`config.mk`:
```
export PLATFORM = asap7
export DESIGN_NAME = oflow_core_frame_sequencer
export DESIGN_NICKNAME = d
export VERILOG_FILES = /design/src/rtl/oflow_core_frame_sequencer.sv
export SDC_FILE = /design/constraint.sdc
export NUM_CORES = 1
export LEC_CHECK = 0
export BUFFER_PORTS_ARGS = -buffer_cell BUFx2_ASAP7_75t_R
export CORE_MARGIN = 1
export CORE_UTILIZATION = 55
export CORNER = BC
export CTS_CLUSTER_SIZE = 25
export DETAILED_ROUTE_END_ITERATION = 6
export PLACE_DENSITY = 0.89
export SYNTH_ARGS = -nofsm -noshare
export SYNTH_HDL_FRONTEND = slang
export SYNTH_SLANG_ARGS = --single-unit
```
`constraint.sdc`:
```
# times in ps, capacitances in fF
create_clock -name clk -period 490 [get_ports clk]
set_clock_uncertainty 5 [all_clocks]
set_input_delay 24.5 -clock clk [delete_from_list [all_inputs] [get_ports clk]]
set_output_delay 24.5 -clock clk [all_outputs]
set_load 2 [all_outputs]
```
`src/rtl/oflow_core_frame_sequencer.sv`:
```
// ---------------------------------------------------------------------------
// oflow_core_frame_sequencer
// Per-frame phase sequencer for the OFLOW core array. It accepts one frame
// request at a time and walks the datapath FSMs through READ -> SCORE ->
// CONFLICT -> WRITE. On the first frame after reset or flush there is no
// history, so SCORE and CONFLICT are skipped. Each phase is bounded by a
// cycle timeout that parks the block in ERR until clear_err.
//
// Ports
//   clk, reset                 clock, asynchronous active-high reset
//   start_frame                frame request (accepted only in IDLE)
//   flush                      drop tracking history (IDLE only)
//   clear_err                  leave ERR
//   num_of_bbox_in_frame       bbox count, sampled with start_frame
//   done_read/score/conflict/write   phase-complete strobes
//   start_read/score/conflict/write  one-cycle phase start pulses
//   rows_in_frame              ceil(count / PE_NUM) of the accepted frame
//   busy, error, frame_done    status
//   history_valid, frame_cnt   previous-frame flag, completed frame count
//   err_phase                  phase that timed out (0..3 = READ..WRITE)
// ---------------------------------------------------------------------------
module oflow_core_frame_sequencer #(
  parameter int unsigned PE_NUM                     = 22,
  parameter int unsigned NUM_OF_BBOX_IN_FRAME_WIDTH = 10,
  parameter int unsigned TIMEOUT_CYCLES             = 4096,
  parameter int unsigned FRAME_CNT_WIDTH            = 16
) (
  input  logic                                  clk,
  input  logic                                  reset,
  input  logic                                  start_frame,
  input  logic                                  flush,
  input  logic                                  clear_err,
  input  logic [NUM_OF_BBOX_IN_FRAME_WIDTH-1:0] num_of_bbox_in_frame,
  input  logic                                  done_read,
  input  logic                                  done_score,
  input  logic                                  done_conflict,
  input  logic                                  done_write,
  output logic                                  start_read,
  output logic                                  start_score,
  output logic                                  start_conflict,
  output logic                                  start_write,
  output logic [NUM_OF_BBOX_IN_FRAME_WIDTH-1:0] rows_in_frame,
  output logic                                  busy,
  output logic                                  frame_done,
  output logic                                  history_valid,
  output logic [FRAME_CNT_WIDTH-1:0]            frame_cnt,
  output logic                                  error,
  output logic [1:0]                            err_phase
);

  localparam int unsigned NW  = NUM_OF_BBOX_IN_FRAME_WIDTH;
  localparam int unsigned FW  = FRAME_CNT_WIDTH;
  localparam int unsigned PCW = $clog2(TIMEOUT_CYCLES + 1);
  // Wide enough that n + PE_NUM - 1 cannot overflow.
  localparam int unsigned SW  = NW + $clog2(PE_NUM + 1) + 1;

  typedef enum logic [2:0] {
    S_IDLE, S_READ, S_SCORE, S_CONFLICT, S_WRITE, S_DONE, S_ERR
  } state_t;

  state_t           state_q, state_d;
  logic [PCW-1:0]   phase_cnt_q;
  logic [NW-1:0]    rows_q;
  logic [FW-1:0]    frame_cnt_q, frame_cnt_d;
  logic             history_valid_q, history_valid_d;
  logic [1:0]       err_phase_q, err_phase_d;
  logic             start_read_q, start_score_q, start_conflict_q, start_write_q;
  logic             busy_q, frame_done_q, error_q;

  logic             accept;
  logic             flush_now;
  logic             timeout;
  logic             in_phase;
  logic             entering;
  logic [SW-1:0]    rows_sum;
  logic [NW-1:0]    rows_calc;

  assign accept    = (state_q == S_IDLE) && start_frame;
  assign flush_now = (state_q == S_IDLE) && flush;
  assign timeout   = (phase_cnt_q == PCW'(TIMEOUT_CYCLES - 1));
  assign in_phase  = (state_q == S_READ) || (state_q == S_SCORE) ||
                     (state_q == S_CONFLICT) || (state_q == S_WRITE);
  assign entering  = (state_d != state_q);

  // Ceiling division of the incoming count by the row width.
  assign rows_sum  = SW'(num_of_bbox_in_frame) + SW'(PE_NUM - 1);
  assign rows_calc = NW'(rows_sum / SW'(PE_NUM));

  // Next state, error phase capture and frame bookkeeping.
  always_comb begin
    state_d         = state_q;
    err_phase_d     = err_phase_q;
    frame_cnt_d     = flush_now ? '0 : frame_cnt_q;
    history_valid_d = flush_now ? 1'b0 : history_valid_q;

    case (state_q)
      S_IDLE: begin
        if (start_frame) begin
          state_d = (num_of_bbox_in_frame == '0) ? S_DONE : S_READ;
        end
      end
      S_READ: begin
        // A done strobe in the timeout cycle takes priority.
        if (done_read) begin
          state_d = history_valid_q ? S_SCORE : S_WRITE;
        end else if (timeout) begin
          state_d     = S_ERR;
          err_phase_d = 2'd0;
        end
      end
      S_SCORE: begin
        if (done_score) begin
          state_d = S_CONFLICT;
        end else if (timeout) begin
          state_d     = S_ERR;
          err_phase_d = 2'd1;
        end
      end
      S_CONFLICT: begin
        if (done_conflict) begin
          state_d = S_WRITE;
        end else if (timeout) begin
          state_d     = S_ERR;
          err_phase_d = 2'd2;
        end
      end
      S_WRITE: begin
        if (done_write) begin
          state_d = S_DONE;
        end else if (timeout) begin
          state_d     = S_ERR;
          err_phase_d = 2'd3;
        end
      end
      S_DONE: begin
        state_d = S_IDLE;
      end
      S_ERR: begin
        if (clear_err) begin
          state_d = S_IDLE;
        end
      end
      default: begin
        state_d = S_IDLE;
      end
    endcase

    // Counter and history update land together with frame_done.
    if (state_d == S_DONE) begin
      frame_cnt_d     = frame_cnt_d + FW'(1);
      history_valid_d = 1'b1;
    end
  end

  // State, counters and registered outputs.
  always_ff @(posedge clk or posedge reset) begin
    if (reset) begin
      state_q          <= S_IDLE;
      phase_cnt_q      <= '0;
      rows_q           <= '0;
      frame_cnt_q      <= '0;
      history_valid_q  <= 1'b0;
      err_phase_q      <= 2'd0;
      start_read_q     <= 1'b0;
      start_score_q    <= 1'b0;
      start_conflict_q <= 1'b0;
      start_write_q    <= 1'b0;
      busy_q           <= 1'b0;
      frame_done_q     <= 1'b0;
      error_q          <= 1'b0;
    end else begin
      state_q         <= state_d;
      frame_cnt_q     <= frame_cnt_d;
      history_valid_q <= history_valid_d;
      err_phase_q     <= err_phase_d;

      if (entering || !in_phase) begin
        phase_cnt_q <= '0;
      end else begin
        phase_cnt_q <= phase_cnt_q + PCW'(1);
      end

      if (accept) begin
        rows_q <= rows_calc;
      end

      start_read_q     <= entering && (state_d == S_READ);
      start_score_q    <= entering && (state_d == S_SCORE);
      start_conflict_q <= entering && (state_d == S_CONFLICT);
      start_write_q    <= entering && (state_d == S_WRITE);
      frame_done_q     <= (state_d == S_DONE);
      busy_q           <= (state_d != S_IDLE);
      error_q          <= (state_d == S_ERR);
    end
  end

  assign start_read     = start_read_q;
  assign start_score    = start_score_q;
  assign start_conflict = start_conflict_q;
  assign start_write    = start_write_q;
  assign rows_in_frame  = rows_q;
  assign busy           = busy_q;
  assign frame_done     = frame_done_q;
  assign history_valid  = history_valid_q;
  assign frame_cnt      = frame_cnt_q;
  assign error          = error_q;
  assign err_phase      = err_phase_q;

endmodule
```
# Yosys cells after proc, flatten, opt, wreduce, memory -nomap -nowiden
# Cells that the tools add are included.
dict set report totals {
  regBits 52
  latchBits 0
  ram_bits 0
  rom_bits 0
  input_bits 19
  out_inout_bits 36
  wordCells 79
  memories 0
}
dict set report op_classes {
  addsub 3
  n_mul 0
  n_div 1
  magnitude_cmp 0
  eq_ne 21
  shift 0
  mux 24
  bitwise_logic 0
  n_reduce_logical 17
}
# operator n
set op_table {}
lappend op_table {{$mux 16} 2}
lappend op_table {{$mux 3} 9}
lappend op_table {{$pmux 3 s6} 1}
lappend op_table {{$add 16x1->16 const B} 1}
lappend op_table {{$div 16x5->16 const B} 1}
lappend op_table {{$mux 2} 8}
lappend op_table {{$ne 2x2->1 const B} 8}
lappend op_table {{$eq 3x3->1 const B} 5}
lappend op_table {{$add 13x1->13 const B} 1}
lappend op_table {{$eq 13x12->1 const B} 1}
lappend op_table {{$mux 13} 1}
lappend op_table {{$eq 3x2->1 const B} 4}
lappend op_table {{$add 10x5->11 const B} 1}
lappend op_table {{$logic_not 10->1} 1}
lappend op_table {{$reduce_and 9->1} 1}
lappend op_table {{$pmux 2 s4} 1}
lappend op_table {{$eq 3x1->1 const B} 2}
lappend op_table {{$logic_and 1x1->1} 6}
lappend op_table {{$logic_or 1x1->1} 4}
lappend op_table {{$reduce_bool 4->1} 1}
lappend op_table {{$logic_not 3->1} 1}
lappend op_table {{$ne 3x3->1} 1}
lappend op_table {{$reduce_bool 3->1} 1}
lappend op_table {{$mux 1} 2}
lappend op_table {{2 further kinds} 2}

# Longest topological paths before layout
# Gate-level depths: netlist of the first run.
dict set report depth {
  ltp_word 7
  mapped_depth 12
  depth_no_buf 10
}

# Worst setup path before layout of the first run
# OpenSTA, ideal clock, no wires.
dict set report synth_path {
  path_kind {register to register}
  start {register phase_cnt_q[0]}
  end {register frame_cnt_q[15], in the netlist frame_cnt[15]}
  setup_time_ps 14.8
  arrival_time_ps 357.1
  required_ps 470.2
  path_slack_ps 113.1
  stages_incl_launch_ff 12
  path_buffers 1
  period_less_slack_ps 376.9
  cell_sequence {DFFASRHQNx1 > OR5x2 > OR5x1 > OR4x1 > OA211x2 > BUFx6f > OR5x1 > OR3x2 > OR3x2 > OR2x6 > OAI21x1 > AND3x2}
}
dict set report synth_between {
  elab_chain_len 6
  word_cells_on_any_way 9
  cone_classes {eq/ne: 2; mux: 7}
}
# item line_no
set synth_lines {}
lappend synth_lines {{start, declared} 62} ;# logic [PCW-1:0] phase_cnt_q;
lappend synth_lines {{start signal, assigned} 180} ;# phase_cnt_q <= phase_cnt_q + PCW'(1);
lappend synth_lines {{$eq 13x12->1 (*)} 80} ;# assign timeout = (phase_cnt_q == PCW'(TIMEOUT_CYCLES - 1));
lappend synth_lines {{$mux 3 (*)} n/a}
lappend synth_lines {{$mux 3, on equally long branches} n/a}
lappend synth_lines {{$pmux 3 s6 (*)} 96} ;# case (state_q)
lappend synth_lines {{$eq 3x3->1 (*)} 149} ;# if (state_d == S_DONE) begin
lappend synth_lines {{$mux 16 (*)} 149}
lappend synth_lines {{net frame_cnt_d[15]} 64} ;# logic [FW-1:0] frame_cnt_q, frame_cnt_d;
lappend synth_lines {{end signal, assigned} 173} ;# frame_cnt_q <= frame_cnt_d;
lappend synth_lines {{end, declared} 64}
# Mark *: on every way through the listed nets, which the timed path passes. The rest lies on a longest branch.
# A chain may end at the register's enable or synchronous reset.

# Worst setup path in the final report of the first run
# Same ends and word-level chain as after synthesis.

==> tab_implementation.tex, run 1 <==
\begin{tabular}{lr}
\hline
Metric & Value \\
\hline
\multicolumn{2}{l}{\textbf{Status}} \\
\quad Status & finished clean \\
\multicolumn{2}{l}{\textbf{Logic synthesis}} \\
\quad Post-synthesis instance area & 53.8 um2 \\
\quad Number of distinct library cells after synthesis & between 40 and 50 \\
\quad Primary flip-flop cell chosen by synthesis mapping & DFFASRHQNx1\_ASAP7\_75t\_R \\
\quad Seq/Total Area, Yosys & 33.8\% \\
\quad Adder and majority gate portion of the synthesized area & 0\% \\
\quad Synthesized-area fraction occupied by ao, oa, aoi and oai cells & 23.1\% \\
\quad Async SR Flop Fraction & between 90\% and 100\% \\
\quad Post-Syn Instances & 426 \\
\quad Post-synthesis sequential element count & 48 \\
\quad Total of warnings raised by yosys & 1 \\
\quad Area fraction in and, or, nand and nor cells after synthesis & $\sim$30\% \\
\quad Dominant combinational cell family by area after synthesis & simple AND/OR/NAND/NOR gates \\
\quad Area share of xor/xnor cells in the synthesized design & 5.39\% \\
\quad Mapped Avg Cell Area & around 0.13 um2 \\
\multicolumn{2}{l}{\textbf{Die}} \\
\quad Core Region & around 96 um2 \\
\quad Die Y-Extent & roughly 12 um \\
\quad Core Rows & 36 \\
\quad Initial standard-cell utilization of the core & between 50\% and 60\% \\
\quad Number of ports placed on the die boundary & 55 \\
\quad Total die area & between 100 and 150 um2 \\
\quad Width of the die & approximately 12 um \\
\multicolumn{2}{l}{\textbf{Finish}} \\
\quad Antenna cells & 0 \\
\quad Area growth from synthesis to layout & 13.6\% \\
\quad Fraction of layout cells with a size suffix above 1 & around 34\% \\
\quad Sequential cell area & roughly 18 um2 \\
\quad Net count of the finished layout & around 530 \\
\quad Most common library cell in the layout ignoring fill and taps & INVx1\_ASAP7\_75t\_R \\
\quad Final standard cell area without fillers & roughly 60 um2 \\
\quad Multi-input gate area in the final layout & between 30 and 40 um2 \\
\quad Commonest cells after routing, fill and taps aside & INVx1\_ASAP7\_75t\_R (60), BUFx2\_ASAP7\_75t\_R (58), DFFASRHQNx1\_ASAP7\_75t\_R (48), TIEHIx1\_ASAP7\_75t\_R (48), AND2x2\_ASAP7\_75t\_R (32) \\
\quad Fillers & roughly 470 \\
\multicolumn{2}{l}{\textbf{Timing}} \\
\quad Sum Neg Setup Slack & 0 ps \\
\quad Maximum frequency from static timing analysis & between 2 and 3 GHz \\
\quad Final critical delay including setup and external delays & roughly 390 ps \\
\quad Number of hold violations in the final report & 0 \\
\quad Transition time of the tightest slew-check pin & 108 ps \\
\quad Unrepaired setup endpoints after global routing & false \\
\quad Final period util & about four fifths \\
\quad Worst rel slew slack & 66.4\% \\
\quad Number of pins with negative max-slew slack in the final report & 0 \\
\quad Final setup violating endpoints & 0 \\
\multicolumn{2}{l}{\textbf{Global routing}} \\
\quad GRT overflow & 0 \\
\quad Total Routing Usage GR & between 8 and 9\% \\
\quad Wire length of the first global-routing pass & roughly 1700 um \\
\quad Number of global-route vias before repair & between 3k and 4k \\
\quad Pin count of the biggest net entering global routing & 49 \\
\multicolumn{2}{l}{\textbf{Pwr}} \\
\quad Switching fraction of total power & 44.3\% \\
\quad Max VDD drop & about 4.7 mV \\
\quad Total internal power & around 300 uW \\
\quad Power density over the cells & between 9000 and 10000 nW/um2 \\
\quad Net switching power figure & roughly 240 uW \\
\quad Part of the total power dissipated in combinational logic & approximately 56\% \\
\quad Clock share of power & between 10\% and 20\% \\
\quad Static leakage & 32.3 nW \\
\quad Relative contribution of sequential cells to total power & just under 30\% \\
\multicolumn{2}{l}{\textbf{Clock network}} \\
\quad Post-CTS setup repair buffer count & 0 \\
\quad CTS tree & built \\
\quad Num CTS Buffers & 5 \\
\quad Insertion delay of the later-clocked pin in the worst-skew pair & 42 ps \\
\quad Clock Pin Slew Worst Setup and Hold Paths & just over 30 ps \\
\quad Cell at the root of the clock tree & BUFx2\_ASAP7\_75t\_R \\
\quad H-Tree Level Count & 2 \\
\quad Number of clock sinks & 48 \\
\quad Clock buffer depth & 2 \\
\multicolumn{2}{l}{\textbf{Routing}} \\
\quad Post-route antenna net violation count & 0 \\
\quad Number of violations reported at the end of detailed-routing iteration 0 & roughly 150 \\
\quad Detailed-route via count & approximately 4.2k \\
\quad Length of the first detailed-routing pass in iterations & 4 \\
\quad \# DRC & 0 \\
\quad Wire length per cell after detailed routing & 1.72 um \\
\quad Detailed-route wire length & $\sim$1000 um \\
\quad Per-cell via count in the routed design & 7.17 \\
\multicolumn{2}{l}{\textbf{Place}} \\
\quad Placed wire-length estimate & $\sim$790 um \\
\quad Placed cell area & $\sim$60 um2 \\
\quad Buffers added on ports & 50 \\
\quad Final estimated routing congestion in global placement & approximately 0.57 \\
\multicolumn{2}{l}{\textbf{Hold path}} \\
\quad Worst Hold Class & primary input to register \\
\multicolumn{2}{l}{\textbf{Setup path}} \\
\quad Maximum fanout along the worst path & 10 \\
\quad Critical path arrival & 419 ps \\
\quad Worst Setup Path Type & register to register \\
\quad Longest individual stage delay on the worst path & 58 ps \\
\quad Slowest cell on the critical path & DFFASRHQNx1\_ASAP7\_75t\_R \\
\quad Kind of capture point of the worst setup path & register \\
\quad Critical path required time & 514 ps \\
\quad Critical path, cell by cell & OR5x2, OR5x1, OR4x1, OA211x2, OR5x1, OR3x2, OR3x2, OR2x6, OAI21x1, AND3x2 \\
\quad Worst Setup Start Kind & register \\
\multicolumn{2}{l}{\textbf{Job}} \\
\quad Max-capacitance violation count & 0 \\
\hline
\end{tabular}
-- power by group through the flow --
stage	clock network, mW	logic [mW]	registers, mW
global route	0.0816	0.323	0.164
floorplan	0	0.281	0.153
detailed placement	0	0.307	0.166
global placement	0	0.304	0.165
finish	0.0775	0.310	0.162
CTS	0.0779	0.308	0.162
-- synth_stat cells, types with 15 or more instances --
| cell type | number | area [um2] |
|---|---|---|
| INVx1_ASAP7_75t_R | 60 | 2.62 |
| DFFASRHQNx1_ASAP7_75t_R | 48 | 18.2 |
| AND2x2_ASAP7_75t_R | 32 | 2.80 |
| AND3x1_ASAP7_75t_R | 29 | 2.54 |
| AO21x1_ASAP7_75t_R | 25 | 2.19 |
| NAND2x1_ASAP7_75t_R | 23 | 2.01 |
| OA211x2_ASAP7_75t_R | 21 | 2.45 |
| BUFx2_ASAP7_75t_R | 20 | 1.46 |
| OA21x2_ASAP7_75t_R | 18 | 1.84 |
| OR3x1_ASAP7_75t_R | 18 | 1.57 |
| NOR2x1_ASAP7_75t_R | 16 | 1.40 |
| XNOR2x2_ASAP7_75t_R | 15 | 2.41 |
-- flip-flops by register name, indices dropped and copies added, names as in the netlist --
| signal | cells |
|---|---|
| error | 1 |
| busy | 1 |
| start_write | 1 |
| frame_done | 1 |
| phase_cnt_q | 13 |
| start_read | 1 |
| start_score | 1 |
| state_q | 3 |
| err_phase | 2 |
| start_conflict | 1 |
| frame_cnt | 16 |
| rows_in_frame | 6 |
| history_valid | 1 |
-- per-layer routing --
metal  vias to the layer above  GRT usage (%)  routed length (um)
M1                        1617              -                   -
M2                        2262           19.9                 349
M3                         303           18.8                 523
M4                          32           1.85                 110
M5                           0           2.22                  29
M6                           0              0                   0
M7                           -              0                   0
-- path summary, 6_finish.rpt --
check                                   end  depth (start not counted)           start  slack (ps)
min in group asynchronous        state_q[1]                          3           reset           8
setup reg to reg              frame_cnt[15]                         10  phase_cnt_q[0]          95
hold reg to reg                err_phase[1]                          1    err_phase[1]          36
max in group asynchronous        state_q[0]                          3           reset         446
setup / recovery              frame_cnt[15]                         10  phase_cnt_q[0]          95
hold / removal             rows_in_frame[3]                          3     start_frame           5
-- cell type report --
type                       count  share of cell area [%]
clock buffer                   7                    1.10
clock inverter                 1                   0.119
inverter                      60                    4.29
multi-input combinational    295                    51.2
sequential                    48                    29.8
tap                           72                    3.43
tie                           52                    3.72
timing repair buffer          53                    6.34
-- stage by stage --
step	utilization [%]	power, mW	hold slack [ps]	std cells	worst slack [ps]
global route	64.0	0.568	4.17	588	85.3
global placement	63.1	0.468	35.3	578	108
floorplan	-	0.435	26.8	476	113
finish	64.0	0.550	4.65	588	95.4
CTS	64.0	0.548	4.09	588	96.6
detailed placement	63.1	0.472	35.7	578	102
-- cell families after synthesis --
logic type / Yosys count
XOR/XNOR: 18
AO/OA/AOI/OAI: 106
AND/OR/NAND/NOR: 171
flip-flops: 48
other: 2
buffers and inverters: 81
-- timing repair --
item                      in CTS  in global routing
resized for setup              0                  0
hold endpoints to repair       2                  0
hold buffers                   2                  0
-- critical path: cells and delay by family (launching register included) --
kind	cells	cell delay, ps
simple gates	8	271
compound gates	2	44
flops	1	58
(Power assumes the default switching activity.)
==> run 2: changes to the inputs <==
==> constraint.sdc (replaced) <==
# times in ps, capacitances in fF
create_clock -name clk -period 390 [get_ports clk]
set_clock_uncertainty 5 [all_clocks]
set_input_delay 19.5 -clock clk [delete_from_list [all_inputs] [get_ports clk]]
set_output_delay 19.5 -clock clk [all_outputs]
set_load 2 [all_outputs]
==> run 2 against run 1 <==
- sequential cell count stayed put
- critical endpoint unchanged
- sequential power is 15% higher
- global-route usage is 0.65 points higher
- largest cell class unchanged
- highest routed layer unchanged
- first-iteration DRC count is 24% lower
- critical path type unchanged
- final cell count is 1.7% higher
- via count is 0.59% lower
==> tab_implementation.tex, run 2 (same netlist as run 1, synthesis figures left out) <==
\begin{tabular}{lr}
\hline
Metric & Value \\
\hline
\multicolumn{2}{l}{\textbf{Status}} \\
\quad Status & finished clean \\
\multicolumn{2}{l}{\textbf{Routing}} \\
\quad \# DRC & 0 \\
\quad Number of violations reported at the end of detailed-routing iteration 0 & about 120 \\
\quad Detailed-route via count & 4189 \\
\quad Length of the first detailed-routing pass in iterations & 3 \\
\quad Per-cell via count in the routed design & between 7 and 8 \\
\quad Post-route antenna net violation count & 0 \\
\quad Detailed-route wire length & roughly 1100 um \\
\quad Wire length per cell after detailed routing & roughly 1.8 um \\
\multicolumn{2}{l}{\textbf{Clock network}} \\
\quad Cell at the root of the clock tree & BUFx2\_ASAP7\_75t\_R \\
\quad Number of clock sinks & 48 \\
\quad Insertion delay of the later-clocked pin in the worst-skew pair & 43 ps \\
\quad Post-CTS setup repair buffer count & 0 \\
\quad Post-CTS Resized & 0 \\
\quad Clock Pin Slew Worst Setup and Hold Paths & 30 ps \\
\quad Number of buffers inserted for hold repair after clock tree synthesis & 5 \\
\quad Num CTS Buffers & 5 \\
\quad H-Tree Level Count & 2 \\
\quad CTS tree & built \\
\quad Clock buffer depth & 2 \\
\multicolumn{2}{l}{\textbf{Setup path}} \\
\quad Worst Setup Start Kind & register \\
\quad Critical path required time & slightly above 400 ps \\
\quad Critical path, cell by cell & OR5x2, OR5x1, OR4x1, OA211x2, OR5x1, OR3x2, OR3x2, OR2x6, OAI21x1, AND3x2 \\
\quad Longest individual stage delay on the worst path & 55 ps \\
\quad Worst Setup Path Type & register to register \\
\quad Slowest cell on the critical path & DFFASRHQNx1\_ASAP7\_75t\_R \\
\quad Path depth of the worst reg2reg path & 10 \\
\quad Kind of capture point of the worst setup path & register \\
\quad Critical path arrival & 393 ps \\
\quad Maximum fanout along the worst path & 4 \\
\multicolumn{2}{l}{\textbf{Place}} \\
\quad Final estimated routing congestion in global placement & 0.559 \\
\quad Buffers added on ports & 50 \\
\quad Placed cell area & between 60 and 70 um2 \\
\quad Placed wire-length estimate & 812 um \\
\multicolumn{2}{l}{\textbf{Finish}} \\
\quad Fillers & 480 \\
\quad Antenna cells & 0 \\
\quad Final design utilization & between 60\% and 70\% \\
\quad Fraction of layout cells with a size suffix above 1 & between 30\% and 40\% \\
\quad Number of flip-flops under the largest register name & 16 \\
\quad Area growth from synthesis to layout & 15.6\% \\
\quad Net count of the finished layout & between 500 and 600 \\
\quad Commonest cells after routing, fill and taps aside & INVx1\_ASAP7\_75t\_R (60), BUFx2\_ASAP7\_75t\_R (60), DFFASRHQNx1\_ASAP7\_75t\_R (48), TIEHIx1\_ASAP7\_75t\_R (48), AND2x2\_ASAP7\_75t\_R (32) \\
\quad Final standard cell area without fillers & just over 60 um2 \\
\multicolumn{2}{l}{\textbf{Die}} \\
\quad Die Y-Extent & 11.9 um \\
\quad Width of the die & approximately 12 um \\
\quad Core Rows & 36 \\
\quad Core Region & between 90 and 100 um2 \\
\quad Total die area & 141 um2 \\
\quad Number of ports placed on the die boundary & 55 \\
\quad Initial standard-cell utilization of the core & roughly 56\% \\
\multicolumn{2}{l}{\textbf{Global routing}} \\
\quad Number of global-route vias before repair & just under 4k \\
\quad GRT overflow & 0 \\
\quad Wire length of the first global-routing pass & roughly 1800 um \\
\quad Pin count of the biggest net entering global routing & 49 \\
\quad Total Routing Usage GR & under 10\% \\
\multicolumn{2}{l}{\textbf{Timing}} \\
\quad Sum Neg Setup Slack & 0 ps \\
\quad Number of pins with negative max-slew slack in the final report & 0 \\
\quad Transition time of the tightest slew-check pin & around 100 ps \\
\quad Maximum frequency from static timing analysis & approximately 2.7 GHz \\
\quad Unrepaired setup endpoints after global routing & false \\
\quad Final setup violating endpoints & 0 \\
\quad Hold slack final & a little over 2 ps \\
\quad Final period util & approximately 94\% \\
\quad Worst rel slew slack & $\sim$67\% \\
\quad Number of hold violations in the final report & 0 \\
\quad Final critical delay including setup and external delays & 368 ps \\
\multicolumn{2}{l}{\textbf{Pwr}} \\
\quad Max VDD drop & roughly 5.0 mV \\
\quad Overall power after layout & between 700 and 800 uW \\
\quad Power density over the cells & $\sim$12000 nW/um2 \\
\quad Total internal power & about 420 uW \\
\quad Clock share of power & 16.6\% \\
\quad Part of the total power dissipated in combinational logic & 57.7\% \\
\quad Net switching power figure & approximately 310 uW \\
\quad Relative contribution of sequential cells to total power & 25.7\% \\
\quad Switching fraction of total power & $\sim$42\% \\
\quad Static leakage & $\sim$34 nW \\
\multicolumn{2}{l}{\textbf{Hold path}} \\
\quad Worst Hold Class & primary input to async pin \\
\multicolumn{2}{l}{\textbf{Job}} \\
\quad Max-capacitance violation count & 0 \\
\hline
\end{tabular}
==> run 2: power groups by stage <==
stage          clock [mW]  combinational [mW]  sequential, mW
2_1_floorplan           0               0.353           0.193
3_3_place_gp            0               0.411           0.191
3_5_place_dp            0               0.416           0.192
4_1_cts             0.122               0.419           0.187
5_1_grt             0.127               0.439           0.189
6_report            0.121               0.421           0.187
==> run 2: routing by layer <==
layer,up-vias,GRT usage [%],routed length (um)
M1,1636,-,-
M2,2239,20.7,362
M3,281,20.5,565
M4,33,2.28,115
M5,0,2.31,27
M6,0,0,0
M7,-,0,0
==> run 2: critical path, delay by kind of cell, from the launching register on <==
kind	cells	cell delay, ps
AO/OA/AOI/OAI	2	36
flip-flops	1	55
AND/OR/NAND/NOR	8	259
==> run 2: path summary, 6_finish.rpt <==
kind | from | end | slack, ps
max in group asynchronous | reset | rows_in_frame[3] | 351
min in group clk | flush | frame_cnt[2] | 4
worst min register to register | err_phase[1] | err_phase[1] | 36
worst min-delay path | reset | busy | 2
worst max-delay path | phase_cnt_q[1] | frame_cnt[15] | 22
worst max register to register | phase_cnt_q[1] | frame_cnt[15] | 22
==> run 2: through the flow <==
step           instances  setup WS, ps
3_3_place_gp         585          32.5
3_5_place_dp         585          27.9
6_report             598          22.3
5_1_grt              598          11.7
2_1_floorplan        476          13.1
4_1_cts              598          22.7
==> run 2: area by class of cell <==
cell class | count | area [um2] | area share (%)
Clock buffer | 8 | 1.01 | 1.62
Inverter | 60 | 2.62 | 4.22
Multi-Input combinational cell | 295 | 31.3 | 50.3
Sequential cell | 48 | 18.2 | 29.2
Tap cell | 72 | 2.10 | 3.37
Tie cell | 52 | 2.27 | 3.66
Timing Repair Buffer | 63 | 4.71 | 7.57
==> run 3: changes to the inputs <==
--- a/config.mk
+++ b/config.mk
@@ -5,13 +5,14 @@
 export SDC_FILE = /design/constraint.sdc
 export NUM_CORES = 1
 export LEC_CHECK = 0
-export BUFFER_PORTS_ARGS = -buffer_cell BUFx2_ASAP7_75t_R
+export ABC_AREA = 1
 export CORE_MARGIN = 1
 export CORE_UTILIZATION = 55
 export CORNER = BC
 export CTS_CLUSTER_SIZE = 25
 export DETAILED_ROUTE_END_ITERATION = 6
-export PLACE_DENSITY = 0.89
+export DONT_BUFFER_PORTS = 1
+export PLACE_DENSITY = 0.84
 export SYNTH_ARGS = -nofsm -noshare
 export SYNTH_HDL_FRONTEND = slang
 export SYNTH_SLANG_ARGS = --single-unit
==> run 3 against run 2 <==
- synthesized cell count up 5.9%
- first-iteration DRC count down 52%
- register-to-register slack worse by 7 ps
- routed wire length down 12%
- critical path type unchanged
- largest power group unchanged
- highest routed layer unchanged
==> tab_implementation.tex, run 3 <==
\begin{tabular}{lr}
\hline
Metric & Value \\
\hline
\multicolumn{2}{l}{\textbf{Die}} \\
\quad Initial standard-cell utilization of the core & a little under three fifths \\
\quad Core Rows & 36 \\
\quad Core Region & 96.1 um2 \\
\quad Width of the die & about 12 um \\
\quad Number of ports placed on the die boundary & 55 \\
\quad Total die area & about 140 um2 \\
\quad Die Y-Extent & 11.9 um \\
\multicolumn{2}{l}{\textbf{Timing}} \\
\quad Hold slack final & 0.812 ps \\
\quad Maximum frequency from static timing analysis & around 2.7 GHz \\
\quad Number of pins with negative max-slew slack in the final report & 0 \\
\quad Final setup violating endpoints & 0 \\
\quad Transition time of the tightest slew-check pin & 105 ps \\
\quad Number of hold violations in the final report & 0 \\
\quad Final critical delay including setup and external delays & around 370 ps \\
\quad Final period util & between 90\% and 100\% \\
\quad Worst rel slew slack & 67.1\% \\
\quad Unrepaired setup endpoints after global routing & true \\
\multicolumn{2}{l}{\textbf{Clock network}} \\
\quad Clock buffer depth & 2 \\
\quad CTS tree & built \\
\quad Insertion delay of the later-clocked pin in the worst-skew pair & 44 ps \\
\quad H-Tree Level Count & 2 \\
\quad Num CTS Buffers & 5 \\
\quad Cell at the root of the clock tree & BUFx2\_ASAP7\_75t\_R \\
\quad Clock Pin Slew Worst Setup and Hold Paths & roughly 37 ps \\
\quad Number of clock sinks & 48 \\
\multicolumn{2}{l}{\textbf{Finish}} \\
\quad Antenna cells & 0 \\
\quad Area growth from synthesis to layout & 20.4\% \\
\quad Sequential cell area & $\sim$18 um2 \\
\quad Final design utilization & approximately two thirds \\
\quad Multi-input gate area in the final layout & a little over 30 um2 \\
\quad Final standard cell area without fillers & roughly 65 um2 \\
\quad Fraction of layout cells with a size suffix above 1 & just under 30\% \\
\quad Fillers & 486 \\
\quad Net count of the finished layout & 587 \\
\quad Number of flip-flops under the largest register name & 16 \\
\quad Most common library cell in the layout ignoring fill and taps & INVx1\_ASAP7\_75t\_R \\
\quad Commonest cells after routing, fill and taps aside & INVx1\_ASAP7\_75t\_R (99), BUFx3\_ASAP7\_75t\_R (58), NAND2x1\_ASAP7\_75t\_R (53), DFFASRHQNx1\_ASAP7\_75t\_R (48), TIEHIx1\_ASAP7\_75t\_R (48) \\
\multicolumn{2}{l}{\textbf{Logic synthesis}} \\
\quad Number of distinct library cells after synthesis & 29 \\
\quad Primary flip-flop cell chosen by synthesis mapping & DFFASRHQNx1\_ASAP7\_75t\_R \\
\quad Library cell with the largest summed area after synthesis & DFFASRHQNx1\_ASAP7\_75t\_R \\
\quad Post-synthesis sequential element count & 48 \\
\quad Total of warnings raised by yosys & 1 \\
\quad Synth area leaders & DFFASRHQNx1\_ASAP7\_75t\_R (34\%), NAND2x1\_ASAP7\_75t\_R (9.1\%), INVx1\_ASAP7\_75t\_R (8.0\%), NOR2x1\_ASAP7\_75t\_R (5.5\%), XOR2x2\_ASAP7\_75t\_R (5.0\%) \\
\quad Top cell type's share of synthesized area & between 30\% and 40\% \\
\quad Post-synthesis instance area & approximately 54 um2 \\
\quad Leading cell type by number of instances after synthesis & INVx1\_ASAP7\_75t\_R \\
\quad Top cells by instance count after synthesis & INVx1\_ASAP7\_75t\_R (99), NAND2x1\_ASAP7\_75t\_R (56), DFFASRHQNx1\_ASAP7\_75t\_R (48) \\
\quad Mapped Avg Cell Area & 0.120 um2 \\
\quad Async SR Flop Fraction & 100\% \\
\quad Post-Syn Instances & approximately 450 \\
\quad Seq/Total Area, Yosys & roughly a third \\
\multicolumn{2}{l}{\textbf{Routing}} \\
\quad Detailed-route via count & between 3k and 4k \\
\quad Length of the first detailed-routing pass in iterations & 3 \\
\quad \# DRC & 0 \\
\quad Wire length per cell after detailed routing & 1.47 um \\
\quad Number of violations reported at the end of detailed-routing iteration 0 & 56 \\
\quad Detailed-route wire length & approximately 940 um \\
\quad Post-route antenna net violation count & 0 \\
\quad Per-cell via count in the routed design & a little under 6 \\
\multicolumn{2}{l}{\textbf{Pwr}} \\
\quad Max VDD drop & around 4.8 mV \\
\quad Static leakage & 35.9 nW \\
\quad Overall power after layout & about 860 uW \\
\quad Power density over the cells & around 13000 nW/um2 \\
\multicolumn{2}{l}{\textbf{Setup path}} \\
\quad Worst Setup Path Type & register to register \\
\quad Maximum fanout along the worst path & 4 \\
\quad Critical path required time & 415 ps \\
\quad Kind of capture point of the worst setup path & register \\
\quad Worst Setup Start Kind & register \\
\quad Critical path arrival & 400 ps \\
\multicolumn{2}{l}{\textbf{Place}} \\
\quad Placed cell area & slightly above 60 um2 \\
\quad Placed wire-length estimate & approximately 770 um \\
\quad Final estimated routing congestion in global placement & 0.572 \\
\quad Buffers added on ports & 0 \\
\multicolumn{2}{l}{\textbf{Hold path}} \\
\quad Worst Hold Class & primary input to register \\
\multicolumn{2}{l}{\textbf{Job}} \\
\quad Max-capacitance violation count & 0 \\
\multicolumn{2}{l}{\textbf{Global routing}} \\
\quad Total Routing Usage GR & under 10\% \\
\quad Wire length of the first global-routing pass & between 1500 and 2000 um \\
\quad Number of global-route vias before repair & 3722 \\
\quad Pin count of the biggest net entering global routing & between 40 and 50 \\
\quad GRT overflow & 0 \\
\multicolumn{2}{l}{\textbf{Status}} \\
\quad Status & finished clean \\
\hline
\end{tabular}
[run 3: cell count changes in the layout (fill, tap and decap cells not counted), sizes merged, moves of 15 or more]
| cell | previous run | this run |
|---|---|---|
| XOR2 | 2 | 17 |
| NOR2 | 16 | 36 |
| NAND2 | 23 | 65 |
| OR3 | 21 | 0 |
| AOI21 | 7 | 22 |
| INV | 60 | 105 |
| OA211 | 21 | 0 |
[run 3: worst max-delay path, cell delays in order (launching register included)]
cell	delay [ps]
DFFASRHQNx1_ASAP7_75t_R	51
NOR2x1_ASAP7_75t_R	14
NAND2x1_ASAP7_75t_R	11
NOR2x1_ASAP7_75t_R	12
AND3x4_ASAP7_75t_R	22
AND3x4_ASAP7_75t_R	22
AND2x4_ASAP7_75t_R	16
NAND2x2_ASAP7_75t_R	7
OAI21x1_ASAP7_75t_R	11
AND2x4_ASAP7_75t_R	17
NOR3x2_ASAP7_75t_R	11
NAND3x2_ASAP7_75t_R	13
NOR3x1_ASAP7_75t_R	15
NAND3x1_ASAP7_75t_R	24
NOR3x1_ASAP7_75t_R	18
NAND3x1_ASAP7_75t_R	17
NOR3x1_ASAP7_75t_R	16
BUFx3_ASAP7_75t_R	19
NAND2x2_ASAP7_75t_R	10
XOR2x2_ASAP7_75t_R	25
[run 3: area by class of cell]
type                            count  share of cell area, %
Tie cell                           52                   3.49
Clock buffer                        5                  0.560
Timing Repair Buffer               72                   9.36
Tap cell                           72                   3.22
Inverter                          103                   7.01
Clock inverter                      3                  0.716
Sequential cell                    48                   27.9
Multi-Input combinational cell    286                   47.7
[run 3: kinds of logic after synthesis]
family          Yosys count  share of synthesized area [%]
buf+inv                 115                           10.2
simple gates            182                           33.4
compound gates           85                           16.9
flops                    48                           33.6
other cells               2                          0.162
xor+xnor                 19                           5.63
[run 3: worst paths after layout]
kind	start	endpoint	slack, ps	depth (start not counted)
min	done_conflict	err_phase[0]	0.8	4
max reg2reg	phase_cnt_q[1]	frame_cnt[13]	15	19
min in group asynchronous	reset	phase_cnt_q[1]	11	4
max	phase_cnt_q[1]	frame_cnt[13]	15	19
min reg2reg	rows_in_frame[1]	rows_in_frame[1]	34	1
max in group asynchronous	reset	rows_in_frame[3]	341	4
[run 3: power by group]
group / total [mW] / leakage, nW / internal (mW) / switching (mW)
logic: 0.573 / 30.5 / 0.245 / 0.328
registers: 0.197 / 4.97 / 0.174 / 0.0230
clock network: 0.0893 / 0.409 / 0.0236 / 0.0657
[run 3: what timing repair did]
item / 4_1_cts / 5_1_grt
hold buffers: 13 / 1
pin swaps: 10 / 10
setup endpoints to repair: 5 / 5
resized for setup: 6 / 2
setup buffers: 5 / 3
endpoints found under the hold margin: 54 / 7
[run 3: layer usage]
metal | vias to the layer above | part of all wire (%) | wire, um | global-route usage [%]
M1 | 1560 | - | - | -
M2 | 2002 | 33 | 313 | 17.5
M3 | 198 | 52 | 486 | 18.7
M4 | 27 | 12 | 109 | 3.04
M5 | 0 | 3.3 | 31 | 1.92
M6 | 0 | 0 | 0 | 0
M7 | - | 0 | 0 | 0
[run 3: metrics by stage]
step,worst slack (ps),setup TNS (ps),std cells
after floorplan,-22.4,-77.7,501
after global placement,-4.64,-15.2,611
after detailed placement,-14.3,-50.7,611
after CTS,-3.57,-5.77,637
after global routing,-2.47,-2.47,641
final,15.2,0,641
